## config.mk

```make
export PLATFORM = ihp-sg13g2
export DESIGN_NAME = decode
export DESIGN_NICKNAME = d
export VERILOG_FILES = /design/src/rtl/decode.sv
export SDC_FILE = /design/constraint.sdc
export NUM_CORES = 1
export LEC_CHECK = 0
export ABC_AREA = 1
export BUFFER_PORTS_ARGS = -buffer_cell sg13g2_buf_4
export CELL_PAD_IN_SITES_DETAIL_PLACEMENT = 0
export CELL_PAD_IN_SITES_GLOBAL_PLACEMENT = 1
export CORE_MARGIN = 22
export CORE_UTILIZATION = 43
export CTS_CLUSTER_SIZE = 4
export DETAILED_ROUTE_END_ITERATION = 7
export GPL_ROUTABILITY_DRIVEN = 0
export PLACE_DENSITY = 0.95
export SYNTH_ARGS = -nofsm -noshare
export SYNTH_HDL_FRONTEND = slang
export SYNTH_SLANG_ARGS = --single-unit
```

## constraint.sdc

```tcl
create_clock -name clk -period 10.5 [get_ports clk]
set_input_delay 2.1 -clock clk [delete_from_list [all_inputs] [get_ports clk]]
set_output_delay 2.1 -clock clk [all_outputs]
set_load 0.005 [all_outputs]
```

## src/rtl/decode.sv

```systemverilog
// Instruction-decode stage: holds one fetched instruction, reads two operands,
// decodes a MIPS-I subset onto the execute bus and redirects fetch on taken transfers.
module decode #(
  parameter logic [29:0] RESET_PC = 30'd0
) (
  input  logic         clk,
  input  logic         reset,
  input  logic [61:0]  IF_ID_BUS,
  input  logic         if_valid,
  output logic         id_allow_in,
  output logic [4:0]   rf_raddr1,
  output logic [4:0]   rf_raddr2,
  input  logic [31:0]  rf_rdata1,
  input  logic [31:0]  rf_rdata2,
  input  logic         ex_allow_in,
  output logic         id_valid,
  output logic [137:0] ID_EX_BUS,
  output logic         jump_taken,
  output logic [29:0]  jump_target
);

  localparam int unsigned PC_W   = 30;
  localparam int unsigned DATA_W = 32;
  localparam int unsigned REG_W  = 5;

  localparam logic [0:0] ST_RUN      = 1'b0;
  localparam logic [0:0] ST_REDIRECT = 1'b1;

  localparam logic [3:0] ALU_ADD   = 4'd0;
  localparam logic [3:0] ALU_SUB   = 4'd1;
  localparam logic [3:0] ALU_AND   = 4'd2;
  localparam logic [3:0] ALU_OR    = 4'd3;
  localparam logic [3:0] ALU_XOR   = 4'd4;
  localparam logic [3:0] ALU_SLT   = 4'd5;
  localparam logic [3:0] ALU_SLL   = 4'd6;
  localparam logic [3:0] ALU_SRL   = 4'd7;
  localparam logic [3:0] ALU_PASSB = 4'd8;

  typedef struct packed {
    logic [PC_W-1:0]   pc;
    logic [3:0]        alu_op;
    logic [DATA_W-1:0] src_a;
    logic [DATA_W-1:0] src_b;
    logic [DATA_W-1:0] store_data;
    logic [REG_W-1:0]  dest;
    logic              reg_write;
    logic              mem_read;
    logic              mem_write;
  } id_ex_t;

  logic [0:0]        state_q, state_d;
  logic [PC_W-1:0]   target_q, target_d;
  logic              hold_valid_q, hold_valid_d;
  logic [PC_W-1:0]   hold_pc_q, hold_pc_d;
  logic [DATA_W-1:0] hold_instr_q, hold_instr_d;

  logic [5:0]        opcode_c, funct_c;
  logic [REG_W-1:0]  rt_c, rd_c, sa_c;
  logic [DATA_W-1:0] simm_c, zimm_c;
  logic [PC_W-1:0]   pc_inc_c;
  id_ex_t            bus_c;
  logic              taken_c;
  logic [PC_W-1:0]   target_c;
  logic              accept_c, leave_c, redirecting_c;
  logic [PC_W-1:0]   fetch_pc_c, expect_pc_c;

  assign opcode_c = hold_instr_q[31:26];
  assign funct_c  = hold_instr_q[5:0];
  assign rt_c     = hold_instr_q[20:16];
  assign rd_c     = hold_instr_q[15:11];
  assign sa_c     = hold_instr_q[10:6];
  assign simm_c   = {{16{hold_instr_q[15]}}, hold_instr_q[15:0]};
  assign zimm_c   = {16'd0, hold_instr_q[15:0]};
  assign pc_inc_c = hold_pc_q + PC_W'(1);

  assign rf_raddr1   = hold_instr_q[25:21];
  assign rf_raddr2   = rt_c;
  assign id_valid    = hold_valid_q;
  assign id_allow_in = !hold_valid_q || ex_allow_in;
  assign ID_EX_BUS   = bus_c;
  assign jump_taken  = hold_valid_q && ex_allow_in && taken_c && (state_q == ST_RUN);
  assign jump_target = jump_taken ? target_c : '0;

  // Decode of the held instruction; an empty register decodes as a NOP.
  always_comb begin : decode_c
    bus_c    = '0;
    bus_c.pc = hold_pc_q;
    taken_c  = 1'b0;
    target_c = '0;
    if (hold_valid_q) begin
      case (opcode_c)
        6'h00: begin
          case (funct_c)
            6'h21, 6'h23, 6'h24, 6'h25, 6'h26, 6'h2A: begin
              bus_c.src_a     = rf_rdata1;
              bus_c.src_b     = rf_rdata2;
              bus_c.dest      = rd_c;
              bus_c.reg_write = 1'b1;
              case (funct_c)
                6'h21:   bus_c.alu_op = ALU_ADD;
                6'h23:   bus_c.alu_op = ALU_SUB;
                6'h24:   bus_c.alu_op = ALU_AND;
                6'h25:   bus_c.alu_op = ALU_OR;
                6'h26:   bus_c.alu_op = ALU_XOR;
                default: bus_c.alu_op = ALU_SLT;
              endcase
            end
            6'h00, 6'h02: begin
              bus_c.alu_op    = funct_c[1] ? ALU_SRL : ALU_SLL;
              bus_c.src_a     = rf_rdata2;
              bus_c.src_b     = DATA_W'(sa_c);
              bus_c.dest      = rd_c;
              bus_c.reg_write = 1'b1;
            end
            6'h08: begin
              taken_c  = 1'b1;
              target_c = rf_rdata1[31:2];
            end
            default: ;
          endcase
        end
        6'h09, 6'h23: begin
          bus_c.alu_op    = ALU_ADD;
          bus_c.src_a     = rf_rdata1;
          bus_c.src_b     = simm_c;
          bus_c.dest      = rt_c;
          bus_c.reg_write = 1'b1;
          bus_c.mem_read  = opcode_c[5];
        end
        6'h0D: begin
          bus_c.alu_op    = ALU_OR;
          bus_c.src_a     = rf_rdata1;
          bus_c.src_b     = zimm_c;
          bus_c.dest      = rt_c;
          bus_c.reg_write = 1'b1;
        end
        6'h0F: begin
          bus_c.alu_op    = ALU_PASSB;
          bus_c.src_b     = {hold_instr_q[15:0], 16'd0};
          bus_c.dest      = rt_c;
          bus_c.reg_write = 1'b1;
        end
        6'h2B: begin
          bus_c.alu_op     = ALU_ADD;
          bus_c.src_a      = rf_rdata1;
          bus_c.src_b      = simm_c;
          bus_c.store_data = rf_rdata2;
          bus_c.mem_write  = 1'b1;
        end
        6'h04, 6'h05: begin
          taken_c  = (rf_rdata1 == rf_rdata2) ^ opcode_c[0];
          target_c = pc_inc_c + simm_c[PC_W-1:0];
        end
        6'h02: begin
          taken_c  = 1'b1;
          target_c = {hold_pc_q[29:26], hold_instr_q[25:0]};
        end
        6'h03: begin
          taken_c         = 1'b1;
          target_c        = {hold_pc_q[29:26], hold_instr_q[25:0]};
          bus_c.alu_op    = ALU_PASSB;
          bus_c.src_b     = {pc_inc_c, 2'b00};
          bus_c.dest      = REG_W'(31);
          bus_c.reg_write = 1'b1;
        end
        default: ;
      endcase
    end
  end

  assign fetch_pc_c    = IF_ID_BUS[61:32];
  assign accept_c      = if_valid && id_allow_in;
  assign leave_c       = hold_valid_q && ex_allow_in;
  // The jump cycle itself already filters the incoming instruction against the new target.
  assign redirecting_c = (state_q == ST_REDIRECT) || jump_taken;
  assign expect_pc_c   = jump_taken ? target_c : target_q;

  always_comb begin : next_state
    state_d      = state_q;
    target_d     = target_q;
    hold_valid_d = hold_valid_q;
    hold_pc_d    = hold_pc_q;
    hold_instr_d = hold_instr_q;
    if (leave_c) hold_valid_d = 1'b0;
    if (jump_taken) target_d = target_c;
    if (accept_c && (!redirecting_c || fetch_pc_c == expect_pc_c)) begin
      hold_valid_d = 1'b1;
      hold_pc_d    = fetch_pc_c;
      hold_instr_d = IF_ID_BUS[31:0];
      state_d      = ST_RUN;
    end else if (jump_taken) begin
      state_d = ST_REDIRECT;
    end
  end

  always_ff @(posedge clk) begin : state_reg
    if (reset) begin
      state_q      <= ST_RUN;
      target_q     <= RESET_PC;
      hold_valid_q <= 1'b0;
      hold_pc_q    <= '0;
      hold_instr_q <= '0;
    end else begin
      state_q      <= state_d;
      target_q     <= target_d;
      hold_valid_q <= hold_valid_d;
      hold_pc_q    <= hold_pc_d;
      hold_instr_q <= hold_instr_d;
    end
  end

endmodule

```

[Yosys cells after proc, flatten, opt, wreduce, memory -nomap -nowiden]
Cells that the tools add are included.
Cells by class
  muxes and demuxes: 22
  add/sub/neg operators: 2
  reductions and logical operators: 24
  eq/ne operators: 19
  bitwise gates (word level): 2
Operators by type and width (count)
  32-bit one-hot mux with 5 select lines: 1
  68-bit one-hot mux with 2 select lines: 1
  30-bit 2-to-1 mux: 4
  108-bit 2-to-1 mux: 1
  30-bit one-hot mux with 3 select lines: 1
  32-bit one-hot mux with 2 select lines: 1
  6-bit == test, second input constant: 8
  32-bit == test: 1
  32-bit 2-to-1 mux: 1
  30-bit by 1-bit adder with 30-bit output, second input constant: 1
  30-bit adder: 1
  30-bit == test: 1
  6-bit by 4-bit == test with 1-bit output, second input constant: 4
  6-bit by 2-bit == test with 1-bit output, second input constant: 3
  6-bit one-hot mux with 3 select lines: 1
  3-bit one-hot mux with 5 select lines: 1
  6-bit by 3-bit == test with 1-bit output, second input constant: 2
  6-bit logical NOT: 2
  4-bit one-hot mux with 3 select lines: 1
  2-bit OR reduction: 6
  4-bit OR reduction: 2
  8-bit OR reduction: 1
  1-bit 2-to-1 mux: 7
  6-bit 2-to-1 mux: 1
  other kinds (9): 16
Storage, ports and cells
  output and inout bits: 181
  bits in registers: 94
  word-level logic and storage cells: 74
  input port bits: 130

[Longest topological paths before layout]
Gate-level depths: netlist of run 1.
  word-level depth: 11
  mapped depth: 44
  gate-level depth less buffers: 41

[Worst setup path after synthesis of run 1]
Ideal clock, no wire load.
  path type: input to output
  start: in rf_rdata1[11]
  end: out jump_target[24]
  cell stages on the path: 16
  data arrival time: 3479 ps
  slack: 4921 ps
  buffers on the path: 3
  cell sequence: xnor2_1 nand2_1 nor2_1 nand3_1 nor3_1 nand3_1 nand2_1 nand3_1 nand2_1 nand3_1 buf_1 inv_1 buf_2 buf_2 nand2_1 inv_1
Between the ends
  longest elaborated chain between the ends: 7
Ends and longest elaborated chain
  start: declaration: RTL line 13  | input logic [31:0] rf_rdata1,
  32-bit == test: RTL line 151  | taken_c = (rf_rdata1 == rf_rdata2) ^ opcode_c[0];
  1-bit bitwise XOR: RTL line 151
  1-bit one-hot mux with 3 select lines: RTL line 91  | case (opcode_c)
  1-bit 2-to-1 mux: RTL line 90  | if (hold_valid_q) begin
  1-bit logical AND (2 in a row): RTL line 81  | assign jump_taken = hold_valid_q && ex_allow_in && taken_c && (state_q == ST_RUN);
  via jump_taken: RTL line 18  | output logic jump_taken,
  30-bit 2-to-1 mux: RTL line 82  | assign jump_target = jump_taken ? target_c : '0;
  end: declaration: RTL line 19  | output logic [29:0] jump_target
The timed path passes the listed nets, and every way through them passes these cells.

[Worst setup path in the final report of run 1]
  start: in rf_rdata2[1]
  end: out jump_target[24]
Between the ends
  longest elaborated chain between the ends: 7
Ends and longest elaborated chain
  start: declaration: RTL line 14  | input logic [31:0] rf_rdata2,
  32-bit == test: RTL line 151
  1-bit bitwise XOR: RTL line 151
  1-bit one-hot mux with 3 select lines: RTL line 91
  1-bit 2-to-1 mux: RTL line 90
  1-bit logical AND (2 in a row): RTL line 81
  30-bit 2-to-1 mux: RTL line 82
No other way between the ends.

==> impl_summary.txt, run 1 <==
----------------------------------------------------
[STA]
  Number of pins with negative max-slew slack in the final report ... 0
  Clock period minus final worst setup slack ... approximately 6.8 ns
  Peak clock frequency supported by timing ... around 150 MHz
  Relative slew slack ... 0.742
  Endpoints failing setup ... 0
  Final Cycle Share ... 0.647
  Transition time of the tightest slew-check pin ... about 0.65 ns
  Pins over their fanout limit ... 1
  Number of hold violations in the final report ... 0
  Fin Clk Skew ... 0.0117 ns
  Hold Worst Slack ... slightly above 0.3 ns
  Setup TNS ... 0 ns
  RSZ-0062 raised after global routing ... no

[Layout]
  Fraction of layout instances using a drive strength above 1 ... 0.235
  Layout overhead on the synthesized area ... 32.6%
  Antenna cell count ... 0
  Count of filler cells inserted in the layout ... ~2400
  Number of nets in the layout ... 2100
  Fin util ... 0.574
  Area of all placed cells without fillers ... 23100 µm²

[Placed design]
  Detailed placement HPWL ... approximately 52000 µm
  Cell area after placement ... between 20000 and 25000 µm²
  Count of buffers from port buffering ... a little over 300

[Pwr]
  Switching fraction of total power ... 0.245
  Power density relative to cell area ... 48.7 nW/µm²
  Fraction of power consumed by combinational cells ... 0.222
  Total leakage power ... ~1200 nW
  PnR Total Power ... about 1.1 mW
  Peak ir drop on the vdd network ... 2010 µV
  Power share of the sequential group ... 0.469
  Int Pwr ... between 0.8 and 0.9 mW
  P_sw ... around 0.28 mW
  Share of total power in the clock network ... 0.310

[Global route]
  First-pass GRT wire length ... a little under 90000 µm
  GRT Overall Usage ... 0.129
  Via count of the first global-routing pass ... about 12000
  Antenna violations before repair ... 0
  GRT Residual Overflow ... 0
  Pin count of the biggest net entering global routing ... 17

[Status]
  Violated checks ... fanout limit
  Run status ... finished, violations left

[Critical path]
  Worst reg2reg path depth ... 37
  Reg-to-reg endpoint ... hold_instr_q[14]
  Register-to-register setup slack ... about 4.7 ns
  Max Fanout on Critical Path ... 8
  Critical Path RT ... ~8.4 ns
  Kind of end point of the critical path ... primary output
  Data arrival time at the worst-slack endpoint ... about 4.7 ns
  Launch instance of the worst register-to-register path ... hold_pc_q[0]
  Worst setup SP type ... input port
  WS Path Type ... input port to primary output

[Floorplan]
  Die Span Y ... between 200 and 250 µm
  Die Wd ... 245 µm
  Die outline area ... about 60000 µm²
  Starting density of the core ... 0.433
  Core area ... about 40000 µm²
  Number of tapcells ... 0
  Count of standard-cell rows ... 53
  Boundary pin count ... approximately 310

[Synth]
  Number of cells produced by synthesis ... ~1500
  Avg Synthesized Cell Area ... between 10 and 15 µm²
  Number of warnings reported in the yosys synthesis log ... 1
  Sequential element share of the synthesized area ... 0.264
  Leading register cell type out of synthesis ... dfrbpq_1
  Leading post-synthesis cells by cell area ... dfrbpq_1 26%, nand2_1 13%, nand3_1 7.6%
  Top-area cell type share of the netlist area ... 0.264
  Distinct cells, synth ... 32
  Total of flip-flops plus latches after synthesis ... 94
  Syn Std Cell Area ... about 17000 µm²
  Cell taking the most area after synthesis ... dfrbpq_1

[Run]
  Number of maximum-capacitance violations ... 0

[Min path]
  Launch instance of the worst min-delay path ... target_q[1]
  Endpoint with the worst hold slack ... target_q[1]
  Class of the most critical hold timing path ... flop to flop
  Hold path depth ... 2

[Detailed routing]
  Iteration-0 DRC Markers ... 760
  Remaining number of nets flagged by the antenna check after routing ... 0
  Detailed Routing Iterations Pass 1 ... 5
  Routed wire length ... ~60000 µm
  Number of design rule violations left after detail routing ... 0
  Mean routed wirelength per cell ... approximately 31 µm
  Via total after detailed routing ... roughly 12000
  Vias per cell ... 5.87

[Clock network]
  Post-cts repair resize count ... 0
  Post-CTS Setup Inserts ... 0
  Count of clock tree sinks ... 94
  TritonCTS clock tree ... built
  Clock-pin transition on the worst setup and hold timing paths ... around 0.030 ns
  Post-CTS Hold Fix Bufs ... 0
  Max Root-Sink Buffers ... 2
  Worst-Skew Late Latency ... ~0.31 ns
  Number of H-tree branching levels ... 4
  Total CTS buffers ... 17
  Root Buffer Master ... buf_8

----------------------------------------------------
layer usage:
metal   GRT usage  wire (µm)  vias to the layer above
Metal5   0.000566        119                        -
Metal4    0.00652       3620                       13
Metal3      0.213      27700                      477
Metal2      0.306      28800                     5357
Metal1          -          -                     5726
Yosys cell counts (29+ instances only):
cell type  number
nand2_1       322
nor2b_1        48
nand3_1       146
dfrbpq_1       94
nor2b_2        52
buf_1          74
a21oi_1       102
xnor2_1        72
a22oi_1        62
inv_1         205
o21ai_1        29
nand2_2        62
nor2_1        131
through the flow:
step                      worst slack, ns  instances
after floorplan                      4.92       1635
after global placement               3.68       1951
after detailed placement             3.60       1951
after CTS                            3.72       1970
after global routing                 3.36       1970
final                                3.70       1970
state kept, by name, summed over array words and instances (netlist names):
register,cells
state_q,1
target_q,30
hold_pc_q,30
id_valid,1
hold_instr_q,32
how the worst max path moves through the flow:
| stage | start | to | depth (start not counted) |
|---|---|---|---|
| final | rf_rdata2[1] | jump_target[24] | 18 |
| after global routing | rf_rdata1[18] | hold_instr_q[14] | 44 |
| after CTS | rf_rdata1[30] | jump_target[24] | 18 |
| after detailed placement | rf_rdata2[6] | hold_instr_q[14] | 43 |
| after global placement | rf_rdata1[12] | hold_instr_q[14] | 41 |
| after floorplan | rf_rdata1[11] | jump_target[24] | 16 |
cells by family (layout without fill, tap and decap cells):
logic type / after synthesis / count (layout) / synth area share
simple gates: 841 / 841 / 0.416
buf+inv: 302 / 637 / 0.121
xor+xnor: 85 / 85 / 0.0708
flops: 94 / 94 / 0.264
compound gates: 219 / 219 / 0.128
other cells: 1 / 94 / 0.000416
layout by cell type, fill, tap and decap left out:
cell type	Yosys	layout
nand2_1	322	322
buf_4	1	310
inv_1	205	207
nand3_1	146	146
nor2_1	131	131
a21oi_1	102	102
buf_1	74	102
dfrbpq_1	94	94
tiehi	1	94
xnor2_1	72	72
nand2_2	62	62
a22oi_1	62	62
nor2b_2	52	52
nor2b_1	48	48
o21ai_1	29	29
a221oi_1	20	20
nand2b_1	19	19
buf_16	6	16
nor3_1	14	14
xor2_1	13	13
nand4_1	10	10
nand2b_2	9	9
nor2_2	8	8
and2_1	8	8
nand3b_1	7	7
a21o_1	6	6
nor3_2	2	2
and3_1	2	2
nor4_2	1	1
inv_2	1	1
buf_8	2	1
layout make-up:
class	count	area [µm²]	area share
clock buffer	17	749	0.0324
clock inverter	2	10.9	0.000471
inverter	206	1120	0.0486
multi-input combinational	1145	10700	0.463
sequential	94	4600	0.199
tie	94	682	0.0295
timing repair buffer	412	5240	0.227
worst max-delay path: stages:
cell and delay [ns]:
buf_4 0.08, xnor2_1 0.09, nand2_1 0.06, nor2_1 0.12, nand3b_1 0.17, nor2_1 0.12, nand3_1 0.10, nand2_1 0.05
nand3_1 0.08, nand2_1 0.14, nand3_1 0.30, inv_1 0.21, buf_1 0.23, buf_1 0.21, buf_1 0.26, nand2_1 0.21
inv_1 0.06, buf_4 0.09
power groups by stage:
| stage | clock (mW) | combinational, mW | sequential (mW) |
|---|---|---|---|
| after floorplan | 0 | 0.157 | 0.520 |
| after CTS | 0.354 | 0.246 | 0.527 |
| after global placement | 0 | 0.242 | 0.531 |
| after detailed placement | 0 | 0.244 | 0.531 |
| after global routing | 0.367 | 0.270 | 0.529 |
| final | 0.348 | 0.249 | 0.527 |
(Power assumes the default switching activity.)
==> run 2, diff against run 1 <==
==> config.mk (replaced) <==
export PLATFORM = ihp-sg13g2
export DESIGN_NAME = decode
export DESIGN_NICKNAME = d
export VERILOG_FILES = /design/src/rtl/decode.sv
export SDC_FILE = /design/constraint.sdc
export NUM_CORES = 1
export LEC_CHECK = 0
export ABC_AREA = 0
export BUFFER_PORTS_ARGS = -buffer_cell sg13g2_buf_4
export CELL_PAD_IN_SITES_DETAIL_PLACEMENT = 0
export CELL_PAD_IN_SITES_GLOBAL_PLACEMENT = 1
export CORE_MARGIN = 22
export CORE_UTILIZATION = 39
export CTS_CLUSTER_SIZE = 4
export DETAILED_ROUTE_END_ITERATION = 7
export GPL_ROUTABILITY_DRIVEN = 0
export PLACE_DENSITY = 0.9
export SYNTH_ARGS = -nofsm -noshare
export SYNTH_HDL_FRONTEND = slang
export SYNTH_SLANG_ARGS = --single-unit
==> constraint.sdc (replaced) <==
create_clock -name clk -period 6.25 [get_ports clk]
set_input_delay 1.25 -clock clk [delete_from_list [all_inputs] [get_ports clk]]
set_output_delay 1.25 -clock clk [all_outputs]
set_load 0.005 [all_outputs]
==> run 2 against run 1 <==
Compared with the run above:
- the flow still finishes with violations (fanout limit)
- die area grew 35%
- cell area rose by 18%
- register-to-register slack worse by 3.1 ns
- global-route usage up 0.24 points
- utilization down 9.9 points
- non-clock buffer count up 67
- worst hold slack improved by 0.0052 ns
==> impl_summary.txt, run 2 <==
----------------------------------------------------
[Synth]
  Xor and xnor area share after synthesis ... 0.0701 (-0.000706)
  Total of flip-flops plus latches after synthesis ... 94 (unchanged)
  Leading post-synthesis cells by cell area ... dfrbpq_1 20%, a21oi_1 6.6%, xnor2_1 6.0%
  Most numerous cell in the Yosys netlist ... buf_1
  Syn Std Cell Area ... 22600 µm² (+30%)
  Number of warnings reported in the yosys synthesis log ... 1 (unchanged)
  Area fraction in and, or, nand and nor cells after synthesis ... 0.344 (-0.0719)
  Cell taking the most area after synthesis ... dfrbpq_1
  Number of cells produced by synthesis ... 1884 (+22%)
  Leading register cell type out of synthesis ... dfrbpq_1
  Largest family of logic cells by synthesized area ... simple AND/OR/NAND/NOR gates
  Compound-Gate Fraction of Synth Area ... 0.198 (+0.0703)
  Share of cell area taken by muxes after synthesis ... 0.0538 (+0.0538)
  Most common library cells after synthesis ... 182 x buf_1, 176 x nor2_1, 164 x a21oi_1
  Top-area cell type share of the netlist area ... 0.204 (-0.0602)
  Sequential element share of the synthesized area ... 0.204 (-0.0602)
  Distinct cells, synth ... 37 (+16%)
  Avg Synthesized Cell Area ... 12.0 µm² (+6.0%)

[Clock network]
  Root Buffer Master ... buf_8
  Post-CTS Hold Fix Bufs ... 0 (unchanged)
  Post-cts repair resize count ... 0 (unchanged)
  Post-CTS Setup Inserts ... 0 (unchanged)
  Total CTS buffers ... 17 (unchanged)
  Count of clock tree sinks ... 94 (unchanged)
  TritonCTS clock tree ... built
  Worst-Skew Late Latency ... 0.31 ns (about the same)
  Max Root-Sink Buffers ... 2 (unchanged)
  Clock-pin transition on the worst setup and hold timing paths ... 0.03 ns (about the same)
  Number of H-tree branching levels ... 4 (unchanged)

[Critical path]
  Worst setup SP type ... flop
  Kind of end point of the critical path ... primary output
  Maximum single-stage delay on the critical path ... 0.51 ns (+0.21 ns)
  Worst path top cell family by delay ... compound AO/OA/AOI/OAI gates
  Cell breakdown of the critical path ... nand4_1, buf_1, nor4_2, nor2_1, a221oi_1, nand4_1, a21o_1, a221oi_1, or2_1, o21ai_1, o21ai_1, a22oi_1, a21oi_1, buf_4
  Critical Path RT ... 5.00 ns (-3.40 ns)
  Crit. path cell count ... 14 (-4)
  Buffering stage count on the worst path with inverters included ... 2 (-5)
  Data arrival time at the worst-slack endpoint ... 3.64 ns (-1.06 ns)
  Slowest stage cell on the critical path ... a221oi_1
  WS Path Type ... flop to primary output
  Worst reg2reg path depth ... 19 (-49%)
  Max Fanout on Critical Path ... 8 (unchanged)

[Layout]
  Fraction of layout instances using a drive strength above 1 ... 0.167 (-0.0680)
  Number of nets in the layout ... 2334 (+11%)
  Register with the most flip-flops ... hold_instr_q
  Layout overhead on the synthesized area ... 20.4%
  Area of all placed cells without fillers ... 27200 µm² (+18%)
  Largest registers in the final layout ... hold_instr_q x32, hold_pc_q x30, target_q x30
  Max reg flops ... 32 (unchanged)
  Non-filler cells in the finished layout ... 2204 (+12%)
  Commonest cells after routing, fill and taps aside ... 310 x buf_4, 176 x nor2_1, 166 x buf_1
  Most common cell after layout, fill and taps aside ... buf_4
  Antenna cell count ... 0 (unchanged)

[STA]
  Clock period minus final worst setup slack ... approximately 4.9 ns
  Transition time of the tightest slew-check pin ... 0.649 ns (+0.000960 ns)
  Hold Worst Slack ... 0.311 ns (+0.00523 ns)
  Number of hold violations in the final report ... 0 (unchanged)
  RSZ-0062 raised after global routing ... no
  Final Cycle Share ... 0.783
  Setup TNS ... 0 ns (unchanged)
  Endpoints failing setup ... 0 (unchanged)
  Relative slew slack ... 0.741 (about the same)
  Pins over their fanout limit ... 1 (unchanged)
  Number of pins with negative max-slew slack in the final report ... 0 (unchanged)
  Peak clock frequency supported by timing ... roughly 200 MHz
  Fin Clk Skew ... 0.0154 ns (+0.00371 ns)

[Pwr]
  Total leakage power ... 2020 nW (+68%)
  Power density relative to cell area ... 71.3 nW/µm² (+47%)
  Peak ir drop on the vdd network ... 5550 µV (+180%)
  PnR Total Power ... 1.94 mW (+72%)

[Min path]
  Hold path depth ... 2 (unchanged)
  Class of the most critical hold timing path ... flop to flop

[Global route]
  Antenna violations before repair ... 0 (unchanged)
  Pin count of the biggest net entering global routing ... 17 (unchanged)
  GRT Overall Usage ... 0.131 (+0.00242)
  Via count of the first global-routing pass ... 14700 (+27%)
  First-pass GRT wire length ... 118000 µm (+35%)
  GRT Residual Overflow ... 0 (unchanged)

[Floorplan]
  Die Wd ... 285 µm (+16%)
  Core area ... 57300 µm² (+42%)
  Number of tapcells ... 0 (unchanged)
  Die outline area ... 81000 µm² (+35%)
  Die Span Y ... 285 µm (+16%)
  Starting density of the core ... 0.394 (-0.0384)
  Boundary pin count ... 311 (unchanged)
  Count of standard-cell rows ... 63 (+19%)

[Detailed routing]
  Mean routed wirelength per cell ... 37.8 µm (+24%)
  Iteration-0 DRC Markers ... 1366 (+80%)
  Number of design rule violations left after detail routing ... 0 (unchanged)
  Via total after detailed routing ... 15200 (+32%)
  Routed wire length ... 83300 µm (+38%)
  Vias per cell ... 6.92 (+18%)
  Detailed Routing Iterations Pass 1 ... 7 (+2)
  Remaining number of nets flagged by the antenna check after routing ... 0 (unchanged)

[Status]
  Violated checks ... fanout limit
  Run status ... finished, violations left

[Placed design]
  Detailed placement HPWL ... 71700 µm (+39%)
  Count of buffers from port buffering ... 310 (unchanged)
  Cell area after placement ... 26400 µm² (+18%)
  Post-Place Cells ... 2185 (+12%)

[Run]
  Number of maximum-capacitance violations ... 0 (unchanged)

----------------------------------------------------
[run 2: cell count changes in the layout (fill, tap and decap cells not counted), moves of 52 or more]
cell	change
nor3_1	+55
buf_1	+64
a21oi_1	+62
nor2b_2	-52
mux2_1	+67
and2_1	+109
nand3_1	-95
o21ai_1	+59
nand2_1	-186
inv_1	-140
[run 2: final cells by class]
class / instances / area, µm²
multi-input cells: 1452 / 15000
inverters: 66 / 365
repair buffers: 479 / 5730
clock inverters: 2 / 10.9
tie cells: 94 / 682
clock buffers: 17 / 749
flip-flops and latches: 94 / 4600
fillers: 3544 / 30100
[run 2: logic make-up (layout without fill, tap and decap cells)]
kind of cell,count (synthesis),after routing
DFF,94,94
and+or+nand+nor,848,848
xor gates and xnor gates,109,109
other,1,94
buffers and inverters,337,564
muxes,67,67
AOI/OAI and AO/OA,428,428
[run 2: final timing paths]
kind	startpoint	to	slack, ns
worst min-delay path	target_q[5]	target_q[5]	0.31
worst min register to register	target_q[5]	target_q[5]	0.31
worst max register to register	hold_pc_q[3]	hold_instr_q[1]	1.53
worst max-delay path	hold_pc_q[3]	jump_target[28]	1.36
[run 2: tightest hold or removal path, delay by kind of cell, from the launching register on]
kind / cells / cell delay [ns]
compound gates: 1 / 0.07
flops: 1 / 0.18
simple gates: 1 / 0.03
[run 2: metal layers]
layer	vias to the layer above	GRT usage	wire [µm]
Metal2	7150	0.284	34500
Metal4	61	0.00791	6010
Metal1	7099	-	-
Metal5	-	0.00509	1080
Metal3	934	0.233	41700
[run 2: where the power goes]
part	internal [mW]	switching, mW	total (mW)
clock	0.385	0.199	0.586
combinational	0.194	0.274	0.469
sequential	0.849	0.0363	0.885
[run 2: per-stage QoR]
step           setup WS [ns]   util
3_5_place_dp            1.21  0.461
6_report                1.36  0.475
5_1_grt                 1.09  0.475
3_3_place_gp            1.38  0.461
4_1_cts                 1.42  0.475
2_1_floorplan           2.22      -
==> run 3, diff against run 2 <==
==> constraint.sdc (replaced) <==
create_clock -name clk -period 4.3 [get_ports clk]
set_input_delay 0.86 -clock clk [delete_from_list [all_inputs] [get_ports clk]]
set_output_delay 0.86 -clock clk [all_outputs]
set_load 0.005 [all_outputs]
==> run 3 against run 2 <==
Compared with the run above:
- the flow still finishes with violations (fanout limit)
- sequential share of layout area decreased by 0.33 points
- clock skew decreased by 0.0057 ns
- global-route usage about the same
- non-clock buffer count increased by 56
- setup slack got worse by 1.2 ns
- critical path type unchanged
==> impl_summary.txt, run 3 (same netlist as run 2, synthesis figures left out) <==
----------------------------------------------------
[Status]
  Run status ... finished, violations left
  Violated checks ... fanout limit

[Floorplan]
  Die Wd ... 285 µm (unchanged)
  Core area ... 57300 µm² (unchanged)
  Boundary pin count ... 311 (unchanged)
  Starting density of the core ... 0.394 (unchanged)
  Number of tapcells ... 0 (unchanged)
  Count of standard-cell rows ... 63 (unchanged)
  Die outline area ... 81000 µm² (unchanged)
  Die Span Y ... 285 µm (unchanged)

[STA]
  Fin worst setup slack ... 0.170 ns (-1.19 ns)
  Setup TNS ... 0 ns (unchanged)
  Peak clock frequency supported by timing ... 242 MHz
  Transition time of the tightest slew-check pin ... 0.823 ns (+0.174 ns)
  Clock period minus final worst setup slack ... around 4.1 ns
  Hold Worst Slack ... 0.310 ns (-0.00166 ns)
  Relative slew slack ... 0.672 (-0.0694)
  Number of hold violations in the final report ... 0 (unchanged)
  Final Cycle Share ... 0.961
  Endpoints failing setup ... 0 (unchanged)
  Pins over their fanout limit ... 1 (unchanged)
  Fin Clk Skew ... 0.00970 ns (-0.00574 ns)
  Number of pins with negative max-slew slack in the final report ... 0 (unchanged)

[Critical path]
  Worst reg2reg path depth ... 20 (+1)
  WS Path Type ... flop to primary output
  Reg-to-reg endpoint ... hold_instr_q[0]
  Worst setup SP type ... flop
  Startpoint of the worst setup timing path ... hold_pc_q[2]
  Kind of end point of the critical path ... primary output
  Register-to-register setup slack ... 0.25 ns (-1.28 ns)
  Launch instance of the worst register-to-register path ... hold_pc_q[2]
  Data arrival time at the worst-slack endpoint ... 3.27 ns (-0.37 ns)
  Cell breakdown of the critical path ... buf_1, and4_1, buf_1, nand4_1, xnor2_1, nand2b_1, nand4_1, a21o_1, a221oi_1, or2_1, o21ai_1, o21ai_1, a22oi_1, a21oi_1, buf_4
  Maximum single-stage delay on the critical path ... 0.32 ns (-0.19 ns)
  Buffering stage count on the worst path with inverters included ... 3 (+1)
  Critical Path RT ... 3.44 ns (-1.56 ns)
  Timing endpoint of the critical path ... jump_target[28]
  Crit. path cell count ... 15 (+1)
  Max Fanout on Critical Path ... 8 (unchanged)
  Slowest stage cell on the critical path ... and4_1
  Worst path top cell family by delay ... simple AND/OR/NAND/NOR gates

[Layout]
  Commonest cells after routing, fill and taps aside ... 312 x buf_4, 206 x buf_1, 175 x nor2_1
  Non-filler cells in the finished layout ... 2260 (+2.5%)
  Area of all placed cells without fillers ... 27700 µm² (+2.0%)
  Fin util ... 0.484 (+0.00947)
  Register with the most flip-flops ... hold_instr_q
  Storage cell area ... 4600 µm² (unchanged)
  Antenna cell count ... 0 (unchanged)
  Number of nets in the layout ... 2390 (+2.4%)
  Area used by multi-input combinational logic ... 15100 µm² (about the same)
  Count of filler cells inserted in the layout ... 3587 (+1.2%)
  Max reg flops ... 32 (unchanged)
  Largest registers in the final layout ... hold_instr_q x32, hold_pc_q x30, target_q x30
  Fraction of layout instances using a drive strength above 1 ... 0.170 (+0.00384)
  Most common cell after layout, fill and taps aside ... buf_4
  Layout overhead on the synthesized area ... 22.8%

[Detailed routing]
  Via total after detailed routing ... 15500 (+1.9%)
  Iteration-0 DRC Markers ... 1471 (+7.7%)
  Detailed Routing Iterations Pass 1 ... 5 (-2)
  Remaining number of nets flagged by the antenna check after routing ... 0 (unchanged)
  Mean routed wirelength per cell ... 37.1 µm (-1.9%)
  Number of design rule violations left after detail routing ... 0 (unchanged)
  Routed wire length ... 83800 µm (+0.64%)
  Vias per cell ... 6.87 (-0.67%)

[Pwr]
  Total leakage power ... 1990 nW (-1.7%)
  PnR Total Power ... 2.84 mW (+47%)
  Share of total power in the clock network ... 0.301 (about the same)
  Fraction of power consumed by combinational cells ... 0.247 (+0.005)
  Power density relative to cell area ... 102 nW/µm² (+44%)
  Int Pwr ... 2.09 mW (+46%)
  Switching fraction of total power ... 0.265 (+0.00209)
  Peak ir drop on the vdd network ... 1920 µV (-65%)
  Power share of the sequential group ... 0.452 (-0.004)
  P_sw ... 0.753 mW (+48%)

[Placed design]
  Count of buffers from port buffering ... 310 (unchanged)
  Post-Place Cells ... 2225 (+1.8%)
  Cell area after placement ... 26800 µm² (+1.5%)
  Worst slack at placement ... -0.0396 ns (-1.25 ns)
  Detailed placement HPWL ... 71900 µm (+0.20%)

[Global route]
  Global routing Metal4 resource utilization ... 0.00385 (-0.00406)
  First-pass GRT wire length ... 118000 µm (about the same)
  Metal3 usage in global routing ... 0.234 (+0.00117)
  Pin count of the biggest net entering global routing ... 17 (unchanged)
  Antenna violations before repair ... 0 (unchanged)
  Via count of the first global-routing pass ... 14500 (-0.86%)
  GRT Residual Overflow ... 0 (unchanged)
  Busiest metal layer after global routing ... Metal2
  Metal2 Use GR ... 0.292 (+0.00823)
  GRT Overall Usage ... 0.131 (+0.000153)

[Run]
  Number of maximum-capacitance violations ... 0 (unchanged)

[Clock network]
  Count of clock tree sinks ... 94 (unchanged)
  Number of H-tree branching levels ... 4 (unchanged)
  Clock-pin transition on the worst setup and hold timing paths ... 0.03 ns (about the same)
  TritonCTS clock tree ... built
  Worst-Skew Late Latency ... 0.31 ns (about the same)
  Total CTS buffers ... 17 (unchanged)
  Root Buffer Master ... buf_8
  Max Root-Sink Buffers ... 2 (unchanged)

[Min path]
  Class of the most critical hold timing path ... flop to flop

----------------------------------------------------
[run 3: cell types whose count changed in the layout (fill, tap and decap cells not counted)]
cell,delta
buf_1,+40
buf_2,+8
buf_8,+6
buf_4,+2
a21oi_1,-1
a21oi_2,+1
nor2_1,-1
nor2_2,+1
[run 3: timing repair]
| action | 4_1_cts | 5_1_grt |
|---|---|---|
| hold buffers | 0 | 0 |
| setup buffers | 0 | 16 |
| resized for setup | 0 | 2 |
| endpoints found under the setup margin | 0 | 32 |
[run 3: area by class of cell]
cell class | count | area share
Tie cell | 94 | 0.0246
Sequential cell | 94 | 0.166
Timing Repair Buffer | 535 | 0.226
Clock inverter | 2 | 0.000393
Multi-Input combinational cell | 1452 | 0.543
Inverter | 66 | 0.0132
Clock buffer | 17 | 0.0270
[run 3: routing by layer]
layer | routed length [µm] | part of all wire
Metal5 | 669 | 0.0080
Metal4 | 6550 | 0.078
Metal2 | 34500 | 0.41
Metal3 | 42100 | 0.50
[run 3: worst min path at each step]
stage               depth (start not counted)           to  slack, ns         from
global route                                2  target_q[5]       0.32  target_q[5]
finish                                      2  target_q[5]       0.31  target_q[5]
detailed placement                          2  target_q[5]       0.30  target_q[5]
global placement                            2  target_q[5]       0.30  target_q[5]
floorplan                                   2  target_q[5]       0.29  target_q[5]
CTS                                         2  target_q[5]       0.31  target_q[5]
[run 3: worst register-to-register path, stage by stage (launching register included)]
cell and delay [ns]:
dfrbpq_1 0.18, buf_1 0.21, buf_1 0.22, and2_1 0.18
o21ai_1 0.12, or4_1 0.25, a221oi_1 0.21, a21o_1 0.20
buf_1 0.19, a21o_1 0.28, nand2_2 0.20, mux2_1 0.18
xor2_1 0.21, o21ai_1 0.13, nor4_1 0.18, nand4_1 0.17
o21ai_1 0.25, buf_2 0.18, buf_1 0.16, mux2_1 0.19
and2_1 0.08
[run 3: power groups by stage]
stage | Clock [mW] | Sequential [mW] | Combinational, mW
2_1_floorplan | 0 | 1.25 | 0.449
3_3_place_gp | 0 | 1.29 | 0.671
3_5_place_dp | 0 | 1.29 | 0.679
4_1_cts | 0.862 | 1.28 | 0.682
5_1_grt | 0.890 | 1.29 | 0.749
6_report | 0.855 | 1.28 | 0.702
